This design was run with a modified .lib file in place of the original IHP SG13G2 PDK's. Gate delays, capacitances and power were changed (see the excerpt below), so these are not the results of the original IHP SG13G2. The PDK's .lef, .gds and wire RC files are unchanged.

--- src/rtl/fpmul_result_collector_if.sv ---
// Handshake bundle between the fpmul product source, the result collector
// and the downstream consumer. valid/ready rule on both sides: a word moves
// on a rising edge where valid && ready; the sender keeps valid and the
// payload steady until that edge, and ready may depend on state only.
interface fpmul_result_collector_if;
    logic        in_valid;
    logic        in_ready;
    logic [15:0] in_data;
    logic        in_overflow;
    logic        in_sub;
    logic        out_valid;
    logic        out_ready;
    logic [15:0] out_data;
    logic [2:0]  out_flags;

    // Collector side: accepts products, presents normalised results.
    modport slave (
        input  in_valid, in_data, in_overflow, in_sub, out_ready,
        output in_ready, out_valid, out_data, out_flags
    );

    // Environment side: drives products and consumes results.
    modport master (
        output in_valid, in_data, in_overflow, in_sub, out_ready,
        input  in_ready, out_valid, out_data, out_flags
    );
endinterface

--- src/rtl/fpmul_result_collector.sv ---
// Result collector behind the FP16 multiplier: normalises special values
// (overflow -> signed inf, optional flush-to-zero, canonical quiet NaN),
// buffers results in a DEPTH-entry FIFO and keeps saturating exception
// counters. The FIFO head is read straight from the storage array, so a
// push is visible at the output one edge later.
module fpmul_result_collector #(
    parameter int DEPTH = 4,
    parameter int CNT_W = 8,
    parameter bit FTZ   = 1'b1
) (
    input  logic                     CLK,
    input  logic                     RST,
    fpmul_result_collector_if.slave  bus,
    input  logic                     clr_cnt,
    output logic [$clog2(DEPTH):0]   fifo_count,
    output logic [CNT_W-1:0]         ovf_cnt,
    output logic [CNT_W-1:0]         sub_cnt,
    output logic [CNT_W-1:0]         nan_cnt
);
    localparam int AW = $clog2(DEPTH);
    localparam logic [CNT_W-1:0] CNT_MAX = {CNT_W{1'b1}};

    // Pointers carry one extra wrap bit to tell full from empty.
    logic [AW:0]   wr_ptr;
    logic [AW:0]   rd_ptr;
    logic [15:0]   mem_data  [DEPTH];
    logic [2:0]    mem_flags [DEPTH];

    logic          full;
    logic          empty;
    logic          push;
    logic          pop;
    logic [15:0]   norm_data;
    logic [2:0]    norm_flags;

    assign empty = (wr_ptr == rd_ptr);
    assign full  = (wr_ptr[AW] != rd_ptr[AW]) &&
                   (wr_ptr[AW-1:0] == rd_ptr[AW-1:0]);

    // A pop never frees space for a same-cycle push: in_ready looks at full only.
    assign push = bus.in_valid && !full;
    assign pop  = bus.out_ready && !empty;

    assign bus.in_ready  = !full;
    assign bus.out_valid = !empty;
    assign bus.out_data  = mem_data[rd_ptr[AW-1:0]];
    assign bus.out_flags = mem_flags[rd_ptr[AW-1:0]];
    assign fifo_count    = wr_ptr - rd_ptr;

    // Normalise the incoming product; the first matching rule wins.
    always_comb begin
        norm_data  = bus.in_data;
        norm_flags = 3'b000;
        if (bus.in_overflow) begin
            norm_data  = {bus.in_data[15], 5'b11111, 10'b0};
            norm_flags = 3'b100;
        end else if (bus.in_sub) begin
            norm_data  = FTZ ? {bus.in_data[15], 15'b0} : bus.in_data;
            norm_flags = 3'b010;
        end else if (bus.in_data[14:10] == 5'b11111 && bus.in_data[9:0] != 10'b0) begin
            norm_data  = 16'h7E00;
            norm_flags = 3'b001;
        end
    end

    // FIFO pointers; reset drops every buffered entry.
    always_ff @(posedge CLK) begin
        if (RST) begin
            wr_ptr <= '0;
            rd_ptr <= '0;
        end else begin
            if (push) wr_ptr <= wr_ptr + 1'b1;
            if (pop)  rd_ptr <= rd_ptr + 1'b1;
        end
    end

    // FIFO storage; cleared on reset so the idle head reads as zero.
    always_ff @(posedge CLK) begin
        if (RST) begin
            for (int i = 0; i < DEPTH; i++) begin
                mem_data[i]  <= 16'h0000;
                mem_flags[i] <= 3'b000;
            end
        end else if (push) begin
            mem_data[wr_ptr[AW-1:0]]  <= norm_data;
            mem_flags[wr_ptr[AW-1:0]] <= norm_flags;
        end
    end

    // Saturating exception counters; a clear drops any same-cycle increment.
    always_ff @(posedge CLK) begin
        if (RST || clr_cnt) begin
            ovf_cnt <= '0;
            sub_cnt <= '0;
            nan_cnt <= '0;
        end else if (push) begin
            if (norm_flags[2] && ovf_cnt != CNT_MAX) ovf_cnt <= ovf_cnt + 1'b1;
            if (norm_flags[1] && sub_cnt != CNT_MAX) sub_cnt <= sub_cnt + 1'b1;
            if (norm_flags[0] && nan_cnt != CNT_MAX) nan_cnt <= nan_cnt + 1'b1;
        end
    end
endmodule

--- src/flat_wrapper.sv ---
// flat-port wrapper written by rule: the top's interface ports become plain ports
module fpmul_result_collector_flat 
#(
    parameter int DEPTH = 4,
    parameter int CNT_W = 8,
    parameter bit FTZ   = 1'b1
)
  (CLK, RST, clr_cnt, fifo_count, ovf_cnt, sub_cnt, nan_cnt, bus_in_valid, bus_in_data, bus_in_overflow, bus_in_sub, bus_out_ready, bus_in_ready, bus_out_valid, bus_out_data, bus_out_flags);
  fpmul_result_collector_if bus_i ();
  input  logic CLK;
  input  logic RST;
  input  logic clr_cnt;
  output logic [$clog2(DEPTH):0] fifo_count;
  output logic [CNT_W-1:0] ovf_cnt;
  output logic [CNT_W-1:0] sub_cnt;
  output logic [CNT_W-1:0] nan_cnt;
  input wire logic [$bits(bus_i.in_valid)-1:0] bus_in_valid;
  input wire logic [$bits(bus_i.in_data)-1:0] bus_in_data;
  input wire logic [$bits(bus_i.in_overflow)-1:0] bus_in_overflow;
  input wire logic [$bits(bus_i.in_sub)-1:0] bus_in_sub;
  input wire logic [$bits(bus_i.out_ready)-1:0] bus_out_ready;
  output wire logic [$bits(bus_i.in_ready)-1:0] bus_in_ready;
  output wire logic [$bits(bus_i.out_valid)-1:0] bus_out_valid;
  output wire logic [$bits(bus_i.out_data)-1:0] bus_out_data;
  output wire logic [$bits(bus_i.out_flags)-1:0] bus_out_flags;
  assign bus_i.in_valid = bus_in_valid;
  assign bus_i.in_data = bus_in_data;
  assign bus_i.in_overflow = bus_in_overflow;
  assign bus_i.in_sub = bus_in_sub;
  assign bus_i.out_ready = bus_out_ready;
  assign bus_in_ready = bus_i.in_ready;
  assign bus_out_valid = bus_i.out_valid;
  assign bus_out_data = bus_i.out_data;
  assign bus_out_flags = bus_i.out_flags;
  fpmul_result_collector #(.DEPTH(DEPTH), .CNT_W(CNT_W), .FTZ(FTZ)) u_core (.CLK(CLK), .RST(RST), .bus(bus_i), .clr_cnt(clr_cnt), .fifo_count(fifo_count), .ovf_cnt(ovf_cnt), .sub_cnt(sub_cnt), .nan_cnt(nan_cnt));
endmodule
--- config.mk ---
export PLATFORM = ihp-sg13g2
export DESIGN_NAME = fpmul_result_collector_flat
export DESIGN_NICKNAME = d
export VERILOG_FILES = /design/src/rtl/fpmul_result_collector_if.sv /design/src/rtl/fpmul_result_collector.sv /design/src/flat_wrapper.sv
export SDC_FILE = /design/constraint.sdc
export NUM_CORES = 1
export LEC_CHECK = 0
export BUFFER_PORTS_ARGS = -buffer_cell sg13g2_buf_2
export CORE_MARGIN = 22
export CORE_UTILIZATION = 30
export CTS_BUF_LIST = sg13g2_buf_2 sg13g2_buf_4 sg13g2_buf_8
export DETAILED_ROUTE_END_ITERATION = 10
export GPL_ROUTABILITY_DRIVEN = 0
export HOLD_SLACK_MARGIN = 0.05
export LIB_FILES = /design/modified/sg13g2_stdcell_typ_1p20V_25C.lib
export SETUP_SLACK_MARGIN = 0.3
export SYNTH_ARGS = -nofsm -noshare
export SYNTH_HDL_FRONTEND = slang
export SYNTH_SLANG_ARGS = --single-unit
--- constraint.sdc ---
create_clock -name CLK -period 0.95 [get_ports CLK]
set_input_delay 0.19 -clock CLK [delete_from_list [all_inputs] [get_ports CLK]]
set_output_delay 0.19 -clock CLK [all_outputs]
set_load 0.01 [all_outputs]
--- ihp-sg13g2_excerpts/config.mk ---
# Excerpt of ihp-sg13g2/config.mk
# A value set with ?= is a default, which the design's own settings replace.
export DONT_USE_CELLS += \
sg13g2_lgcp_1 \
sg13g2_sighold \
sg13g2_slgcp_1 \
sg13g2_dfrbp_2
export IO_PLACER_V ?= Metal2
export IO_PLACER_H ?= Metal3
export CORE_MARGIN ?= 17.5
export PLACE_DENSITY ?= 0.65
export MIN_ROUTING_LAYER    ?= Metal2
export MAX_ROUTING_LAYER    ?= Metal5
--- ihp-sg13g2_excerpts/tech.lef ---
# Excerpt of ihp-sg13g2/lef/sg13g2_tech.lef
LAYER Metal1
  TYPE ROUTING ;
  DIRECTION HORIZONTAL ;
  PITCH 0.42 ;
  WIDTH 0.16 ;
END Metal1
LAYER Metal2
  TYPE ROUTING ;
  DIRECTION VERTICAL ;
  PITCH 0.48 ;
  WIDTH 0.20 ;
END Metal2
LAYER Metal3
  TYPE ROUTING ;
  DIRECTION HORIZONTAL ;
  PITCH 0.42 ;
  WIDTH 0.20 ;
END Metal3
LAYER Metal4
  TYPE ROUTING ;
  DIRECTION VERTICAL ;
  PITCH 0.48 ;
  WIDTH 0.20 ;
END Metal4
LAYER Metal5
  TYPE ROUTING ;
  DIRECTION HORIZONTAL ;
  PITCH 0.42 ;
  WIDTH 0.20 ;
END Metal5
# Excerpt of ihp-sg13g2/lef/sg13g2_stdcell.lef
SITE CoreSite
  CLASS CORE ;
  SIZE 0.48 BY 3.78 ;
END CoreSite
--- ihp-sg13g2_excerpts/setRC.tcl ---
# Excerpt of ihp-sg13g2/setRC.tcl
# kohm/um and pF/um, for estimates until the routed wires are extracted.
set_layer_rc -layer Metal2 -resistance 2.53519E-03 -capacitance 1.69121E-04
set_layer_rc -layer Metal3 -resistance 1.54329E-03 -capacitance 1.82832E-04
set_layer_rc -layer Metal4 -resistance 6.31424E-04 -capacitance 1.66454E-04
set_layer_rc -layer Metal5 -resistance 6.84051E-04 -capacitance 8.57431E-05
set_wire_rc -signal -resistance 2.07259E-03 -capacitance 1.73072E-04
set_wire_rc -clock -resistance 2.48603E-03 -capacitance 1.44812E-04
--- ihp-sg13g2_excerpts/modified/cells.lib ---
/* Modified .lib (not the original IHP SG13G2 values) */
/* An excerpt, not the whole library; the values are the modified ones that the flow read. Cells:
   for some kinds of gate, the type with the most total area after synthesis (run 1). Some cells of
   the worst setup path after synthesis (run 1) are included. Some of that path's arcs have their
   delay table, with only the index points near the path's slews and loads. Of an arc's conditions,
   only those that set its delay on the path are kept. The other tables are samples, cut to their
   first index points. Other cells, attributes and tables are omitted. */
/* /design/modified/sg13g2_stdcell_typ_1p20V_25C.lib (modified) */
library (sg13g2_stdcell_typ_1p20V_25C) {
  delay_model : table_lookup;
  capacitive_load_unit (1,pf);
  leakage_power_unit : "1pW";
  time_unit : "1ns";
  voltage_unit : "1V";
  nom_voltage : 1.2;
  power_lut_template (POWER_7x7ds1) {
    variable_1 : input_transition_time;
    variable_2 : total_output_net_capacitance;
  }
  lu_table_template (TIMING_DELAY_7x7ds1) {
    variable_1 : input_net_transition;
    variable_2 : total_output_net_capacitance;
  }
  power_lut_template (passive_POWER_7x1ds1) {
    variable_1 : input_transition_time;
  }
  cell (sg13g2_a21oi_1) {
    area : 9.072;
    cell_leakage_power : 131.649;
    pin (Y) {
      direction : "output";
      function : "!((A1*A2)+B1)";
      timing () {
        related_pin : "A2";
        timing_sense : negative_unate;
        timing_type : combinational;
        cell_rise (TIMING_DELAY_7x7ds1) {
          index_1 ("0.0186, 0.0966");
          index_2 ("0.001, 0.0234, 0.039");
          values ( \
            "0.0489015, 0.165941, 0.24635", \
            "0.0739808, 0.195477, 0.276011" \
          );
        }
      }
    }
    pin (A1) {
      direction : "input";
      capacitance : 0.00343587;
    }
    pin (A2) {
      direction : "input";
      capacitance : 0.00347642;
    }
    pin (B1) {
      direction : "input";
      capacitance : 0.00328125;
    }
  }
  cell (sg13g2_a221oi_1) {
    area : 14.5152;
    pin (Y) {
      direction : "output";
      function : "!((A1*A2)+(B1*B2)+C1)";
      timing () {
        related_pin : "B2";
        timing_sense : negative_unate;
        timing_type : combinational;
        when : "(A1 * !A2 * B1 * !C1)";
        cell_rise (TIMING_DELAY_7x7ds1) {
          index_1 ("0.0966, 0.174, 0.3294");
          index_2 ("0.001, 0.0234, 0.039");
          values ( \
            "0.121278, 0.300455, 0.422907", \
            "0.140165, 0.324263, 0.446864", \
            "0.169153, 0.37023, 0.49508" \
          );
        }
      }
    }
    pin (A1) {
      direction : "input";
      capacitance : 0.00338187;
    }
    pin (A2) {
      direction : "input";
      capacitance : 0.00342282;
    }
    pin (B1) {
      direction : "input";
      capacitance : 0.00333396;
    }
    pin (B2) {
      direction : "input";
      capacitance : 0.00344347;
    }
    pin (C1) {
      direction : "input";
      capacitance : 0.00325573;
    }
  }
  cell (sg13g2_and4_1) {
    area : 14.5152;
    cell_leakage_power : 162.543;
    pin (X) {
      direction : "output";
      function : "(A*B*C*D)";
      timing () {
        related_pin : "A";
        timing_sense : positive_unate;
        timing_type : combinational;
        cell_rise (TIMING_DELAY_7x7ds1) {
          index_1 ("0.0186, 0.0966, 0.174");
          index_2 ("0.001, 0.0234");
          values ( \
            "0.0705455, 0.121923", \
            "0.0891932, 0.140996", \
            "0.104423, 0.156795" \
          );
        }
      }
    }
    pin (A) {
      direction : "input";
      capacitance : 0.00215649;
    }
    pin (B) {
      direction : "input";
      capacitance : 0.00227117;
    }
    pin (C) {
      direction : "input";
      capacitance : 0.00226698;
    }
    pin (D) {
      direction : "input";
      capacitance : 0.00227423;
    }
  }
  cell (sg13g2_buf_1) {
    area : 7.2576;
    cell_leakage_power : 93.7694;
    pin (X) {
      direction : "output";
      function : "A";
    }
    pin (A) {
      direction : "input";
      capacitance : 0.00194652;
    }
  }
  cell (sg13g2_buf_4) {
    area : 14.5152;
    pin (X) {
      direction : "output";
      function : "A";
      timing () {
        related_pin : "A";
        timing_sense : positive_unate;
        timing_type : combinational;
        cell_rise (TIMING_DELAY_7x7ds1) {
          index_1 ("0.0186, 0.0966, 0.174");
          index_2 ("0.001, 0.0936");
          values ( \
            "0.0446435, 0.0922774", \
            "0.0709141, 0.119293", \
            "0.0895035, 0.13944" \
          );
        }
      }
    }
    pin (A) {
      direction : "input";
      capacitance : 0.00318385;
    }
  }
  cell (sg13g2_buf_8) {
    area : 23.5872;
    pin (X) {
      direction : "output";
      function : "A";
      timing () {
        related_pin : "A";
        timing_sense : positive_unate;
        timing_type : combinational;
        cell_fall (TIMING_DELAY_7x7ds1) {
          index_1 ("0.0186, 0.0966, 0.174");
          index_2 ("0.001, 0.1872, 0.312");
          values ( \
            "0.0397157, 0.0810079, 0.10351", \
            "0.0631247, 0.105179, 0.127719", \
            "0.0787103, 0.122128, 0.144678" \
          );
        }
      }
    }
    pin (A) {
      direction : "input";
      capacitance : 0.00736657;
    }
  }
  cell (sg13g2_dfrbpq_1) {
    area : 48.9888;
    cell_leakage_power : 336.941;
    pin (Q) {
      direction : "output";
      function : "IQ";
      timing () {
        related_pin : "CLK";
        timing_sense : non_unate;
        timing_type : rising_edge;
        cell_rise (TIMING_DELAY_7x7ds1) {
          index_1 ("0.0186, 0.0966");
          index_2 ("0.001, 0.0234");
          values ( \
            "0.171943, 0.243712", \
            "0.213271, 0.285672" \
          );
        }
      }
    }
    pin (CLK) {
      direction : "input";
      capacitance : 0.00276968;
      internal_power () {
        rise_power (passive_POWER_7x1ds1) {
          index_1 ("0.0186, 0.0966");
          values ( \
            "0.00972118, 0.00938124" \
          );
        }
      }
    }
    pin (D) {
      direction : "input";
      capacitance : 0.00141962;
    }
    pin (RESET_B) {
      direction : "input";
      capacitance : 0.00508666;
    }
    ff (IQ,IQN) {
      clear : "RESET_B'";
      clocked_on : "CLK";
      next_state : "D";
    }
  }
  cell (sg13g2_inv_1) {
    area : 5.4432;
    cell_leakage_power : 49.7725;
    pin (Y) {
      direction : "output";
      function : "!(A)";
      timing () {
        related_pin : "A";
        timing_sense : negative_unate;
        timing_type : combinational;
        cell_rise (TIMING_DELAY_7x7ds1) {
          index_1 ("0.0186, 0.0966, 0.174");
          index_2 ("0.001, 0.0234, 0.039");
          values ( \
            "0.0137783, 0.0568809, 0.0858518", \
            "0.0266884, 0.0853439, 0.115469", \
            "0.0331377, 0.10789, 0.141529" \
          );
        }
      }
    }
    pin (A) {
      direction : "input";
      capacitance : 0.00301082;
    }
  }
  cell (sg13g2_mux4_1) {
    area : 38.1024;
    cell_leakage_power : 525.422;
    pin (X) {
      direction : "output";
      function : "(A0*(!S0*!S1))+(A1*(S0*!S1))+(A2*(!S0*S1))+(A3*(S0*S1))";
      timing () {
        related_pin : "A0";
        timing_sense : positive_unate;
        timing_type : combinational;
        cell_rise (TIMING_DELAY_7x7ds1) {
          index_1 ("0.0186, 0.0966");
          index_2 ("0.001, 0.0234, 0.039");
          values ( \
            "0.0811209, 0.128133, 0.154664", \
            "0.100563, 0.147655, 0.174196" \
          );
        }
      }
      internal_power () {
        related_pin : "S1";
        rise_power (POWER_7x7ds1) {
          index_1 ("0.0186, 0.0966, 0.174");
          index_2 ("0.001, 0.0234");
          values ( \
            "0.00765956, 0.00796774", \
            "0.00796177, 0.00833504", \
            "0.00824187, 0.0085242" \
          );
        }
      }
    }
    pin (A0) {
      direction : "input";
      capacitance : 0.00345018;
    }
    pin (A1) {
      direction : "input";
      capacitance : 0.00342208;
    }
    pin (A2) {
      direction : "input";
      capacitance : 0.0034485;
    }
    pin (A3) {
      direction : "input";
      capacitance : 0.00352508;
    }
    pin (S0) {
      direction : "input";
      capacitance : 0.0102285;
    }
    pin (S1) {
      direction : "input";
      capacitance : 0.00622238;
    }
  }
  cell (sg13g2_nand2_1) {
    area : 7.2576;
    cell_leakage_power : 91.8075;
    pin (Y) {
      direction : "output";
      function : "!(A*B)";
    }
    pin (A) {
      direction : "input";
      capacitance : 0.00352083;
    }
    pin (B) {
      direction : "input";
      capacitance : 0.00363331;
    }
  }
  cell (sg13g2_nand3_1) {
    area : 9.072;
    pin (Y) {
      direction : "output";
      function : "!(A*B*C)";
      timing () {
        related_pin : "C";
        timing_sense : negative_unate;
        timing_type : combinational;
        cell_fall (TIMING_DELAY_7x7ds1) {
          index_1 ("0.0186, 0.0966");
          index_2 ("0.001, 0.0234");
          values ( \
            "0.0480069, 0.161711", \
            "0.06963, 0.187961" \
          );
        }
      }
    }
    pin (A) {
      direction : "input";
      capacitance : 0.00351332;
    }
    pin (B) {
      direction : "input";
      capacitance : 0.00367158;
    }
    pin (C) {
      direction : "input";
      capacitance : 0.00363459;
    }
  }
  cell (sg13g2_nand4_1) {
    area : 10.8864;
    pin (Y) {
      direction : "output";
      function : "!(A*B*C*D)";
      timing () {
        related_pin : "D";
        timing_sense : negative_unate;
        timing_type : combinational;
        cell_fall (TIMING_DELAY_7x7ds1) {
          index_1 ("0.0186, 0.0966");
          index_2 ("0.001, 0.0234");
          values ( \
            "0.0696833, 0.219148", \
            "0.091387, 0.243587" \
          );
        }
      }
    }
    pin (A) {
      direction : "input";
      capacitance : 0.00350266;
    }
    pin (B) {
      direction : "input";
      capacitance : 0.00367261;
    }
    pin (C) {
      direction : "input";
      capacitance : 0.00369547;
    }
    pin (D) {
      direction : "input";
      capacitance : 0.00365919;
    }
  }
  cell (sg13g2_nor2_1) {
    area : 7.2576;
    cell_leakage_power : 46.4372;
    pin (Y) {
      direction : "output";
      function : "!(A+B)";
    }
    pin (A) {
      direction : "input";
      capacitance : 0.00337515;
    }
    pin (B) {
      direction : "input";
      capacitance : 0.00324016;
    }
  }
  cell (sg13g2_nor4_2) {
    area : 21.7728;
    pin (Y) {
      direction : "output";
      function : "!(A+B+C+D)";
      timing () {
        related_pin : "B";
        timing_sense : negative_unate;
        timing_type : combinational;
        cell_rise (TIMING_DELAY_7x7ds1) {
          index_1 ("0.0186, 0.0966");
          index_2 ("0.001, 0.0468");
          values ( \
            "0.0627772, 0.224913", \
            "0.0777455, 0.240666" \
          );
        }
      }
    }
    pin (A) {
      direction : "input";
      capacitance : 0.00639236;
    }
    pin (B) {
      direction : "input";
      capacitance : 0.00634605;
    }
    pin (C) {
      direction : "input";
      capacitance : 0.00629599;
    }
    pin (D) {
      direction : "input";
      capacitance : 0.00614271;
    }
  }
  cell (sg13g2_o21ai_1) {
    area : 9.072;
    cell_leakage_power : 148.169;
    pin (Y) {
      direction : "output";
      function : "!((A1+A2)*B1)";
      timing () {
        related_pin : "A1";
        timing_sense : negative_unate;
        timing_type : combinational;
        cell_rise (TIMING_DELAY_7x7ds1) {
          index_1 ("0.0186, 0.0966, 0.174");
          index_2 ("0.001, 0.0234");
          values ( \
            "0.0380997, 0.127467", \
            "0.0543485, 0.145938", \
            "0.0649139, 0.161746" \
          );
        }
      }
      internal_power () {
        related_pin : "B1";
        rise_power (POWER_7x7ds1) {
          index_1 ("0.0186, 0.0966, 0.174");
          index_2 ("0.001, 0.0234");
          values ( \
            "0.00163983, 0.00213711", \
            "0.00149133, 0.00190857", \
            "0.0016349, 0.0017685" \
          );
        }
      }
    }
    pin (A1) {
      direction : "input";
      capacitance : 0.0034727;
    }
    pin (A2) {
      direction : "input";
      capacitance : 0.00344082;
    }
    pin (B1) {
      direction : "input";
      capacitance : 0.00330592;
    }
  }
  cell (sg13g2_or3_1) {
    area : 12.7008;
    cell_leakage_power : 79.2499;
    pin (X) {
      direction : "output";
      function : "(A+B+C)";
      timing () {
        related_pin : "A";
        timing_sense : positive_unate;
        timing_type : combinational;
        cell_rise (TIMING_DELAY_7x7ds1) {
          index_1 ("0.0186, 0.0966, 0.174");
          index_2 ("0.001, 0.0234");
          values ( \
            "0.0484173, 0.0991478", \
            "0.0790815, 0.130108", \
            "0.0999292, 0.151774" \
          );
        }
      }
    }
    pin (A) {
      direction : "input";
      capacitance : 0.00295742;
    }
    pin (B) {
      direction : "input";
      capacitance : 0.0028815;
    }
    pin (C) {
      direction : "input";
      capacitance : 0.00273951;
    }
  }
  cell (sg13g2_tiehi) {
    area : 7.2576;
    cell_leakage_power : 48.7755;
    pin (L_HI) {
      direction : "output";
      function : "1";
    }
  }
  cell (sg13g2_xor2_1) {
    area : 14.5152;
    cell_leakage_power : 120.131;
    pin (X) {
      direction : "output";
      function : "(A^B)";
      timing () {
        related_pin : "A";
        timing_sense : non_unate;
        timing_type : combinational;
        cell_rise (TIMING_DELAY_7x7ds1) {
          index_1 ("0.0186, 0.0966");
          index_2 ("0.001, 0.0234, 0.039");
          values ( \
            "0.0411083, 0.133467, 0.196723", \
            "0.0611377, 0.156637, 0.220099" \
          );
        }
      }
    }
    pin (A) {
      direction : "input";
      capacitance : 0.00706668;
    }
    pin (B) {
      direction : "input";
      capacitance : 0.0063168;
    }
  }
}
The following results are with the modified .lib, not the original.
Cells and area after synthesis (run 1), for the excerpt's cell types
{"cell": "dfrbpq_1", "count": 108, "total_area_um2": 5290.8}
{"cell": "mux4_1", "count": 19, "total_area_um2": 723.9}
{"cell": "o21ai_1", "count": 53, "total_area_um2": 480.8}
{"cell": "nand2_1", "count": 60, "total_area_um2": 435.5}
{"cell": "a21oi_1", "count": 37, "total_area_um2": 335.7}
{"cell": "nor2_1", "count": 43, "total_area_um2": 312.1}
{"cell": "buf_1", "count": 33, "total_area_um2": 239.5}
{"cell": "nand4_1", "count": 21, "total_area_um2": 228.6}
{"cell": "xor2_1", "count": 13, "total_area_um2": 188.7}
{"cell": "and4_1", "count": 9, "total_area_um2": 130.6}
{"cell": "nand3_1", "count": 13, "total_area_um2": 117.9}
{"cell": "a221oi_1", "count": 5, "total_area_um2": 72.6}
{"cell": "inv_1", "count": 13, "total_area_um2": 70.8}
{"cell": "or3_1", "count": 4, "total_area_um2": 50.8}
{"cell": "buf_4", "count": 3, "total_area_um2": 43.5}
{"cell": "buf_8", "count": 1, "total_area_um2": 23.6}
{"cell": "nor4_2", "count": 1, "total_area_um2": 21.8}
{"cell": "tiehi", "count": 1, "total_area_um2": 7.3}
{"cell": "other types (18)", "count": 119, "total_area_um2": 1355.4}
{"cell": "all cells", "count": 556, "total_area_um2": 10129.8}

Cell delays on the worst setup path before layout (run 1)
OpenSTA, ideal clock, no wires.
{"block": "synth_path_start", "kind": "input -> register", "input_arrival_ns": 0.1900}
{"cell": "buf_8", "arc": "A -> X", "edge_in_out": "fall -> fall", "input_transition_ns": 0.0000, "load_pF": 0.0202, "arc_delay_ns": 0.0384}
{"cell": "nor4_2", "arc": "B -> Y", "edge_in_out": "fall -> rise", "input_transition_ns": 0.0142, "load_pF": 0.0061, "arc_delay_ns": 0.0801}
{"cell": "nand4_1", "arc": "D -> Y", "edge_in_out": "rise -> fall", "input_transition_ns": 0.0669, "load_pF": 0.0135, "arc_delay_ns": 0.1674}
{"cell": "a221oi_1", "arc": "B2 -> Y", "edge_in_out": "fall -> rise", "input_transition_ns": 0.1529, "load_pF": 0.0033, "arc_delay_ns": 0.1539}
{"cell": "buf_4", "arc": "A -> X", "edge_in_out": "rise -> rise", "input_transition_ns": 0.1070, "load_pF": 0.0373, "arc_delay_ns": 0.0925}
{"cell": "nand3_1", "arc": "C -> Y", "edge_in_out": "rise -> fall", "input_transition_ns": 0.0355, "load_pF": 0.0034, "arc_delay_ns": 0.0651}
{"cell": "a21oi_1", "arc": "A2 -> Y", "edge_in_out": "fall -> rise", "input_transition_ns": 0.0455, "load_pF": 0.0014, "arc_delay_ns": 0.0597}
{"block": "synth_capture", "t_arrival_ns": 0.8471, "t_required_ns": 0.8148, "setup_slack_ns": -0.0323}

The following results are with the modified .lib, not the original.
==> results.sh, run 1 <==
export IMPL_layout_common_cells="buf_2 (125), tiehi (108), buf_1 (82)"
export IMPL_dr_pass1_iters=4
export IMPL_worstHoldStart="bus_in_data[15]"
export IMPL_drv_fanout=1
export IMPL_floorplan_initialDensity_pct=30.45
export IMPL_port_buffer_count=70
export IMPL_ys_ff_latch=108
export IMPL_placed_area_um2=12230
export IMPL_crit_path_end_kind="flop"
export IMPL_die_w_um=227.8
export IMPL_timing_final_crit_period_ns=0.9521
export IMPL_hold_path_class="in -> reg"
export IMPL_wl_per_cell_um=25.42
export IMPL_synthCells=556
export IMPL_power_density_nw_per_um2=659.2
export IMPL_worst_pin_slew_ns=0.2168
export IMPL_layout_drive_gt1_share_pct=35.34
export IMPL_n_fill_cell=1982
export IMPL_fin_setup_tns_ns=-0.002510
export IMPL_vias_per_cell=5.420
export IMPL_critPathMaxStageDelay_ns=0.20
export IMPL_drt_iter0_markers=210
export IMPL_cp_common_cell="buf_2"
export IMPL_cp_start_kind="flop"
export IMPL_via_count=4954
export IMPL_outcome="finished, violations left"
export IMPL_cts_hold_buf=0
export IMPL_slew_headroom_pct=91.35
export IMPL_critPathKind="reg -> reg"
export IMPL_h_tree_depth=4
export IMPL_synth_ff_type="dfrbpq_1"
export IMPL_die_area_um2=51870
export IMPL_first_global_vias=5160
export IMPL_dpl_hpwl_um=17020
export IMPL_regArea_um2=5340
export IMPL_cts_made_buffers=17
export IMPL_fmaxAchievable_mhz=1050
export IMPL_cp_required_ns=0.95
export IMPL_nNetsFinal=924
export IMPL_crit_buf_inv=7
export IMPL_hold_depth=3
export IMPL_critical_path_top_delay_family="buffers and inverters"
export IMPL_fin_crit_sh_pct=100.2
export IMPL_finalInstanceArea_um2=14900
export IMPL_cts_tree="done"
export IMPL_violations="fanout limit, setup timing"
export IMPL_insertion_delay_ns=0.13
export IMPL_antenna_found_initial=0
export IMPL_hold_violations=0
export IMPL_tap_cells=0
export IMPL_area_growth_pct=47.07
export IMPL_diodes=0
export IMPL_ant_nets=0
export IMPL_r2r_slack_ns=-0.002
export IMPL_rsz0062_at_grt="yes"
export IMPL_worstPathArrival_ns=0.95
export IMPL_synth_area_um2=10130
export IMPL_r2r_start="u_core.wr_ptr[1]"
export IMPL_cap_violations=0
export IMPL_drc_errors=0
export IMPL_grt_start_max_net_pins=17
export IMPL_timing_rr_end="u_core.wr_ptr[0]"
export IMPL_cp_slowest_cell="dfrbpq_2"
export IMPL_cts_clk_slew_worst_paths_ns=0.02
export IMPL_ys_seq_area_share_pct=52.23
export IMPL_clock_sinks=108
export IMPL_layout_commonest_cell="buf_2"
export IMPL_setup_viol=2
export IMPL_multiInputGateArea_um2=4719
export IMPL_rows=48
export IMPL_core_area_um2=33270
export IMPL_hold_end="u_core.mem_data[0][15]"
export IMPL_final_core_util_pct=44.78
export IMPL_io_pins=71
export IMPL_clockBufferDepth=2
export IMPL_globalRouteOverflowTotal=0
export IMPL_r2r_cells=12
export IMPL_grt_pass1_wl_um=34110
export IMPL_worst_slack_ns=-0.002087
export IMPL_clock_skew_final_ns=0.008068
export IMPL_track_usage_pct=5.780
export IMPL_totalWireLength_um=23230
export IMPL_syn_avg_cell_area_um2=18.22
export IMPL_ys_types=36
export IMPL_path_cells="xor2_1 -> buf_1 -> nor3_2 -> buf_8 -> buf_8 -> nor2_2 -> buf_1 -> buf_2 -> buf_2 -> buf_2 -> xnor2_1 -> nor2_1"
export IMPL_p_leak_nw=1050
export IMPL_cts_root_buf="buf_8"
export IMPL_drv_slew=0
export IMPL_vdd_drop_max_mv=13.93
export IMPL_die_h_um=227.8
export IMPL_synth_warnings=1
export IMPL_crit_fanout=6
cells in the mapped netlist, types with 3 or more instances:
cell type | n | area, um^2
and2_1 | 8 | 72.58
xor2_1 | 13 | 188.7
nand2_1 | 60 | 435.5
a21oi_1 | 37 | 335.7
dfrbpq_1 | 108 | 5291
nor3_1 | 7 | 63.50
nor2b_1 | 8 | 72.58
o21ai_1 | 53 | 480.8
nand4_1 | 21 | 228.6
nand3_1 | 13 | 117.9
buf_4 | 3 | 43.55
or3_1 | 4 | 50.80
nand2b_1 | 11 | 99.79
nor2_1 | 43 | 312.1
a21o_1 | 8 | 101.6
and3_1 | 4 | 50.80
nand2_2 | 3 | 32.66
mux4_1 | 19 | 723.9
xnor2_1 | 8 | 116.1
and4_1 | 9 | 130.6
buf_1 | 33 | 239.5
nand3b_1 | 33 | 419.1
nor4_1 | 7 | 76.20
inv_1 | 13 | 70.76
buf_2 | 10 | 90.72
a221oi_1 | 5 | 72.58
worst min-delay path, stage by stage:
cell and delay, ns:
buf_2 0.05, nand2_2 0.04, o21ai_1 0.04
cells by family (layout without fill, tap and decap cells):
logic type      after synthesis  in the layout  share of synthesized area, %
compound gates              104            104                         9.923
xor+xnor                     21             21                         3.009
buf+inv                      61            312                         4.693
flops                       108            108                         52.23
mux                          21             21                         7.505
other cells                   1            108                       0.07165
simple gates                240            240                         22.57
layout make-up:
class,instances,area share (%)
tie,108,5.261
clock buffer,28,3.361
inverter,14,0.5602
timing repair buffer,266,23.15
sequential,108,35.84
clock inverter,4,0.1461
multi-input combinational,386,31.68
through the flow:
stage | std cells | setup WS [ns] | hold WS (ns) | total power, W
after floorplan | 663 | 0.03227 | 0.2634 | 0.006739
after global placement | 805 | -0.1138 | 0.2725 | 0.007019
after detailed placement | 805 | -0.1296 | 0.2750 | 0.007028
after CTS | 875 | -0.01089 | 0.1970 | 0.009598
after global routing | 914 | -0.06332 | 0.1929 | 0.01021
final | 914 | -0.002087 | 0.2116 | 0.009821
how the worst max path moves through the flow:
stage                      from                     to  slack, ns  cells past startpoint
6_report       u_core.wr_ptr[1]       u_core.wr_ptr[0]     -0.002                     12
5_1_grt        u_core.wr_ptr[1]      u_core.nan_cnt[7]      -0.06                     10
4_1_cts        u_core.wr_ptr[1]  u_core.mem_data[0][0]      -0.01                     10
3_5_place_dp    bus_in_data[10]      u_core.nan_cnt[5]      -0.13                      7
3_3_place_gp    bus_in_data[10]      u_core.nan_cnt[5]      -0.11                      7
2_1_floorplan   bus_in_data[10]      u_core.nan_cnt[5]       0.03                      5
per-layer routing:
metal / track usage (%) / part of all wire, % / wire [um]
Metal5: 0 / 0 / 0
Metal4: 0 / 2.3 / 539
Metal3: 9.564 / 44 / 10200
Metal2: 14.04 / 54 / 12500
registers in the layout (all words and copies together), names as in the netlist, named ones only:
name and cells:
u_core.mem_flags 12, u_core.sub_cnt 8, u_core.mem_data 64, u_core.wr_ptr 3
u_core.rd_ptr 3, u_core.nan_cnt 8, u_core.ovf_cnt 8
power breakdown:
part / switching (W) / internal, W
Combinational: 0.000825 / 0.00106
Sequential: 0.0000607 / 0.00559
Clock: 0.00111 / 0.00116
Total: 0.00200 / 0.00782
repair_timing:
action	in CTS	in global routing
pin swaps	43	61
endpoints found under the setup margin	140	143
gates resized for setup	149	86
setup buffers	38	39
(Power assumes the default switching activity.)
==> inputs of run 2 (changes only) <==
--- a/config.mk
+++ b/config.mk
@@ -5,6 +5,7 @@
 export SDC_FILE = /design/constraint.sdc
 export NUM_CORES = 1
 export LEC_CHECK = 0
+export ABC_AREA = 1
 export BUFFER_PORTS_ARGS = -buffer_cell sg13g2_buf_2
 export CORE_MARGIN = 22
 export CORE_UTILIZATION = 30
The following results are with the modified .lib, not the original.
==> results.sh, run 2 <==
export IMPL_critPathKind="reg -> reg"
export IMPL_via_count=5470
export IMPL_drv_fanout=1
export IMPL_fmaxAchievable_mhz=1071
export IMPL_cts_root_buf="buf_8"
export IMPL_first_global_vias=5476
export IMPL_hold_depth=3
export IMPL_rows=49
export IMPL_outcome="finished, violations left"
export IMPL_place_ws_ns=0.008713
export IMPL_drt_iter0_markers=227
export IMPL_r2r_cells=12
export IMPL_io_pins=71
export IMPL_worst_pin_slew_ns=0.1618
export IMPL_cap_violations=0
export IMPL_switching_share_pct=21.53
export IMPL_clock_skew_final_ns=0.002365
export IMPL_vdd_drop_max_mv=11.11
export IMPL_clockBufferDepth=2
export IMPL_synth_top_area_share_pct=50.27
export IMPL_comb_power_share_pct=15.9
export IMPL_rsz0062_at_grt="yes"
export IMPL_hold_path_class="in -> reg"
export IMPL_dr_wl_metal4_um=943
export IMPL_cp_start_kind="flop"
export IMPL_layout_drive_gt1_share_pct=37.34
export IMPL_diodes=0
export IMPL_p_clk_share_pct=24.1
export IMPL_path_cells="xor2_1 -> buf_2 -> nor3_2 -> nor2_2 -> inv_4 -> buf_8 -> buf_8 -> o21ai_1 -> buf_8 -> buf_16 -> buf_1 -> o21ai_1"
export IMPL_totalWireLength_um=24120
export IMPL_insertion_delay_ns=0.13
export IMPL_dp_cells=943
export IMPL_cp_slowest_cell="dfrbpq_2"
export IMPL_grt_start_max_net_pins=17
export IMPL_synth_most_common_cell="dfrbpq_1"
export IMPL_reg_top3="u_core.mem_data x64, u_core.mem_flags x12"
export IMPL_p_leak_nw=1093
export IMPL_fin_crit_sh_pct=98.30
export IMPL_ys_ff_latch=108
export IMPL_critPathMaxStageDelay_ns=0.20
export IMPL_synth_ff_type="dfrbpq_1"
export IMPL_worst_slack_ns=0.01615
export IMPL_die_h_um=231.3
export IMPL_die_w_um=231.3
export IMPL_dr_pass1_iters=4
export IMPL_slew_headroom_pct=93.55
export IMPL_syn_avg_cell_area_um2=14.68
export IMPL_cts_clk_slew_worst_paths_ns=0.02
export IMPL_crit_buf_inv=7
export IMPL_drv_slew=0
export IMPL_crit_path_end_kind="flop"
export IMPL_setup_viol=0
export IMPL_dpl_hpwl_um=16950
export IMPL_synthCells=717
export IMPL_area_growth_pct=47.42
export IMPL_n_fill_cell=2058
export IMPL_clock_sinks=108
export IMPL_synth_area_um2=10530
export IMPL_core_area_um2=34670
export IMPL_crit_cells=12
export IMPL_ys_types=28
export IMPL_yosys_area_top_type="dfrbpq_1"
export IMPL_wl_per_cell_um=22.46
export IMPL_netlist_top_cells_area="dfrbpq_1 (50%), o21ai_1 (6.9%), nand2_1 (6.1%)"
export IMPL_nNetsFinal=1086
export IMPL_h_tree_depth=4
export IMPL_grt_pass1_wl_um=35580
export IMPL_cp_common_cell="buf_8"
export IMPL_layout_common_cells="tiehi (108), buf_2 (106), inv_1 (96)"
export IMPL_tap_cells=0
export IMPL_critical_path_top_delay_family="buffers and inverters"
export IMPL_p_seq_share_pct=59.9
export IMPL_die_area_um2=53500
export IMPL_cts_tree="done"
export IMPL_drt_metal2_wl_um=13000
export IMPL_violations="fanout limit"
export IMPL_ant_nets=0
export IMPL_power_density_nw_per_um2=603.2
export IMPL_p_int_w=0.007344
export IMPL_top_register="u_core.mem_data"
export IMPL_hold_violations=0
export IMPL_timing_final_crit_period_ns=0.9338
export IMPL_layout_commonest_cell="tiehi"
export IMPL_cts_hold_buf=0
export IMPL_vias_per_cell=5.093
export IMPL_port_buffer_count=70
export IMPL_fin_setup_tns_ns=0
export IMPL_track_usage_pct=5.764
export IMPL_yosys_top_cells_count="dfrbpq_1 (108), inv_1 (107), nand2_1 (89)"
export IMPL_power_switching_w=0.002015
export IMPL_fin_cells=1074
export IMPL_largest_reg_flops=64
export IMPL_dr_wl_metal3_um=10140
export IMPL_cts_made_buffers=17
export IMPL_synth_warnings=1
export IMPL_globalRouteOverflowTotal=0
export IMPL_ys_seq_area_share_pct=50.27
export IMPL_crit_fanout=5
export IMPL_antenna_found_initial=0
export IMPL_floorplan_initialDensity_pct=30.36
export IMPL_cp_required_ns=0.95
export IMPL_worstPathArrival_ns=0.93
export IMPL_drc_errors=0
==> run 2: cell count changes after synthesis, moves of 19 or more <==
cell / change
inv_1: +94
nor2b_1: +56
nand3b_1: -33
nand2_1: +29
nor2_1: +28
nor3_1: +27
o21ai_1: +27
nand4_1: -21
a22oi_1: +20
buf_1: -19
mux4_1: -19
==> run 2: worst paths after layout <==
| kind | to | start | slack, ns |
|---|---|---|---|
| max | u_core.mem_data[1][15] | u_core.wr_ptr[1] | 0.02 |
| min | u_core.wr_ptr[0] | RST | 0.25 |
| max reg2reg | u_core.mem_data[1][15] | u_core.wr_ptr[1] | 0.02 |
| min reg2reg | u_core.mem_data[1][12] | u_core.mem_data[1][12] | 0.28 |
==> run 2: layout make-up <==
class                      instances  area, um^2  share of cell area [%]
sequential                       108        5333                   34.37
inverter                         115       707.6                   4.560
multi-input combinational        461        4812                   31.01
clock inverter                     4       21.77                  0.1403
clock buffer                      26       482.6                   3.110
timing repair buffer             252        3377                   21.76
tie                              108       783.8                   5.051
==> run 2: repair_timing <==
item                                    4_1_cts  5_1_grt
resized for setup                           186      156
pin swaps                                    65       72
endpoints found under the setup margin      142      145
setup buffers                                59       42
gates cloned                                  0        0
==> run 2: cells by family after synthesis <==
group	synth area share (%)
AND/OR/NAND/NOR	22.57
multiplexers	1.207
buffers and inverters	9.947
XOR/XNOR	2.758
other	0.06896
flip-flops	50.27
AO/OA/AOI/OAI	13.18
==> run 2: per-stage QoR <==
stage          utilization (%)  cell area (um^2)  hold WS [ns]  total power (W)
2_1_floorplan                -             11610        0.2589         0.006304
3_3_place_gp             35.40             12270        0.2699         0.006582
3_5_place_dp             35.40             12270        0.2724         0.006586
4_1_cts                  41.22             14290        0.2360         0.009217
5_1_grt                  44.75             15520        0.2320         0.009737
6_report                 44.75             15520        0.2486         0.009360
==> run 2: metal layers <==
| metal | up-vias | share of wire, % | global-route usage, % |
|---|---|---|---|
| Metal1 | 2954 | - | - |
| Metal2 | 2364 | 54 | 14.32 |
| Metal3 | 145 | 42 | 9.281 |
| Metal4 | 7 | 3.9 | 0 |
| Metal5 | - | 0.13 | 0 |
==> run 2: power by group through the flow <==
stage	combinational, W	sequential, W	clock (W)
2_1_floorplan	0.000679	0.00563	0
3_3_place_gp	0.000952	0.00563	0
3_5_place_dp	0.000954	0.00563	0
4_1_cts	0.00128	0.00560	0.00233
5_1_grt	0.00163	0.00561	0.00250
6_report	0.00149	0.00561	0.00226
==> run 2: worst min-delay path: stages <==
cell    delay [ns]
buf_2         0.05
buf_2         0.08
nor2_1        0.02
==> inputs of run 3 (changes only) <==
--- a/config.mk
+++ b/config.mk
@@ -6,8 +6,8 @@
 export NUM_CORES = 1
 export LEC_CHECK = 0
 export ABC_AREA = 1
+export ABC_CLOCK_PERIOD_IN_PS = 950
 export BUFFER_PORTS_ARGS = -buffer_cell sg13g2_buf_2
-export CORE_MARGIN = 22
 export CORE_UTILIZATION = 30
 export CTS_BUF_LIST = sg13g2_buf_2 sg13g2_buf_4 sg13g2_buf_8
 export DETAILED_ROUTE_END_ITERATION = 10
The following results are with the modified .lib, not the original.
==> results.sh, run 3 (synthesized netlist as in run 2, its figures left out) <==
export IMPL_vias_per_cell=5.232
export IMPL_top_register="u_core.mem_data"
export IMPL_worstPathArrival_ns=0.96
export IMPL_whs_ns=0.2517
export IMPL_nNetsFinal=1094
export IMPL_fmaxAchievable_mhz=1045
export IMPL_tap_cells=0
export IMPL_cp_start_kind="flop"
export IMPL_crit_fanout=5
export IMPL_diodes=0
export IMPL_via_count=5661
export IMPL_rows=49
export IMPL_path_cells="xor2_1 -> buf_2 -> nor3_2 -> nor2_2 -> inv_4 -> nor2_2 -> nor2_2 -> buf_2 -> buf_8 -> buf_8 -> mux2_1"
export IMPL_layout_commonest_cell="buf_2"
export IMPL_cts_made_buffers=17
export IMPL_clock_skew_final_ns=0.005505
export IMPL_h_tree_depth=4
export IMPL_reg_top3="u_core.mem_data x64, u_core.mem_flags x12"
export IMPL_ant_nets=0
export IMPL_hold_violations=0
export IMPL_setup_viol=3
export IMPL_floorplan_initialDensity_pct=30.43
export IMPL_cts_hold_buf=0
export IMPL_worst_pin_slew_ns=0.1435
export IMPL_outcome="finished, violations left"
export IMPL_drt_iter0_markers=289
export IMPL_rsz0062_at_grt="yes"
export IMPL_slew_headroom_pct=94.28
export IMPL_io_pins=71
export IMPL_die_h_um=222.3
export IMPL_n_fill_cell=2089
export IMPL_final_core_util_pct=45.41
export IMPL_place_ws_ns=0.0002437
export IMPL_p_int_w=0.007448
export IMPL_totalWireLength_um=25270
export IMPL_hold_path_class="in -> reg"
export IMPL_clockBufferDepth=2
export IMPL_power_density_nw_per_um2=608.8
export IMPL_critPathKind="reg -> reg"
export IMPL_p_clk_share_pct=24.0
export IMPL_drt_metal2_wl_um=14090
export IMPL_die_area_um2=49420
export IMPL_clock_sinks=108
export IMPL_layout_drive_gt1_share_pct=38.54
export IMPL_cp_slowest_cell="dfrbpq_2"
export IMPL_dr_wl_metal4_um=679
export IMPL_switching_share_pct=22.08
export IMPL_violations="fanout limit, setup timing"
export IMPL_critPathMaxStageDelay_ns=0.20
export IMPL_antenna_found_initial=0
export IMPL_wl_per_cell_um=23.36
export IMPL_track_usage_pct=6.425
export IMPL_drc_errors=0
export IMPL_cp_common_cell="nor2_2"
export IMPL_total_power_w=0.009560
export IMPL_grt_pass1_wl_um=36350
export IMPL_cts_tree="done"
export IMPL_cap_violations=0
export IMPL_die_w_um=222.3
export IMPL_fin_crit_sh_pct=100.8
export IMPL_dr_wl_metal3_um=10510
export IMPL_core_area_um2=34580
export IMPL_worst_slack_ns=-0.007138
export IMPL_dr_pass1_iters=4
export IMPL_crit_path_end_kind="flop"
export IMPL_dpl_hpwl_um=17080
export IMPL_largest_reg_flops=64
export IMPL_power_switching_w=0.002111
export IMPL_port_buffer_count=70
export IMPL_vdd_drop_max_mv=8.015
export IMPL_comb_power_share_pct=17.3
export IMPL_globalRouteOverflowTotal=0
export IMPL_cts_root_buf="buf_8"
export IMPL_area_growth_pct=49.20
export IMPL_drv_slew=0
export IMPL_timing_final_crit_period_ns=0.9571
export IMPL_grt_start_max_net_pins=17
export IMPL_finalInstanceArea_um2=15700
export IMPL_layout_common_cells="buf_2 (123), tiehi (108), inv_1 (99)"
export IMPL_p_seq_share_pct=58.8
export IMPL_cts_clk_slew_worst_paths_ns=0.02
export IMPL_insertion_delay_ns=0.13
export IMPL_first_global_vias=5583
export IMPL_p_leak_nw=1079
export IMPL_drv_fanout=1
export IMPL_cp_required_ns=0.95
export IMPL_placed_area_um2=12310
-- run 3: area by class of cell --
cell class | count | area [um^2] | area share, %
multi-input cells | 461 | 4821 | 30.70
inverters | 115 | 745.7 | 4.749
repair buffers | 260 | 3507 | 22.33
flip-flops and latches | 108 | 5342 | 34.02
clock buffers | 26 | 482.6 | 3.073
clock inverters | 4 | 21.77 | 0.1386
tie cells | 108 | 783.8 | 4.991
-- run 3: path summary, 6_finish.rpt --
path / cells past startpoint / startpoint / slack, ns / end
worst max-delay path: 11 / u_core.wr_ptr[1] / -0.007 / u_core.mem_data[3][10]
worst min-delay path: 4 / bus_in_data[4] / 0.25 / u_core.mem_data[3][4]
worst max register to register: 11 / u_core.wr_ptr[1] / -0.007 / u_core.mem_data[3][10]
worst min register to register: 2 / u_core.mem_data[0][13] / 0.28 / u_core.mem_data[0][13]
-- run 3: power groups by stage --
stage | Combinational (W) | Clock, W | Sequential (W)
finish | 0.00165 | 0.00229 | 0.00562
global route | 0.00178 | 0.00252 | 0.00562
CTS | 0.00121 | 0.00235 | 0.00561
detailed placement | 0.000958 | 0 | 0.00563
global placement | 0.000950 | 0 | 0.00563
floorplan | 0.000679 | 0 | 0.00563
-- run 3: layer usage --
metal / GRT usage, % / share of wire, % / up-vias
Metal5: 0 / 0 / -
Metal4: 0.2578 / 2.7 / 0
Metal3: 10.38 / 42 / 118
Metal2: 15.60 / 56 / 2578
Metal1: - / - / 2965
-- run 3: worst max-delay path: cells and delay by family, from the launching register on --
kind | cells | cell delay (ns)
mux | 1 | 0.09
buf+inv | 5 | 0.23
flops | 1 | 0.20
xor+xnor | 1 | 0.08
simple gates | 4 | 0.24
-- run 3: repair_timing --
item                                    CTS  global route
pin swaps                                51            64
endpoints found under the setup margin  142           148
resized for setup                       176           175
hold endpoints to repair                  0             0
setup buffers                            53            50
-- run 3: stage by stage --
step | std cells | setup TNS, ns
floorplan | 824 | 0
detailed placement | 949 | 0
finish | 1082 | -0.01180
CTS | 1032 | 0
global placement | 949 | -0.01290
global route | 1082 | -0.7605
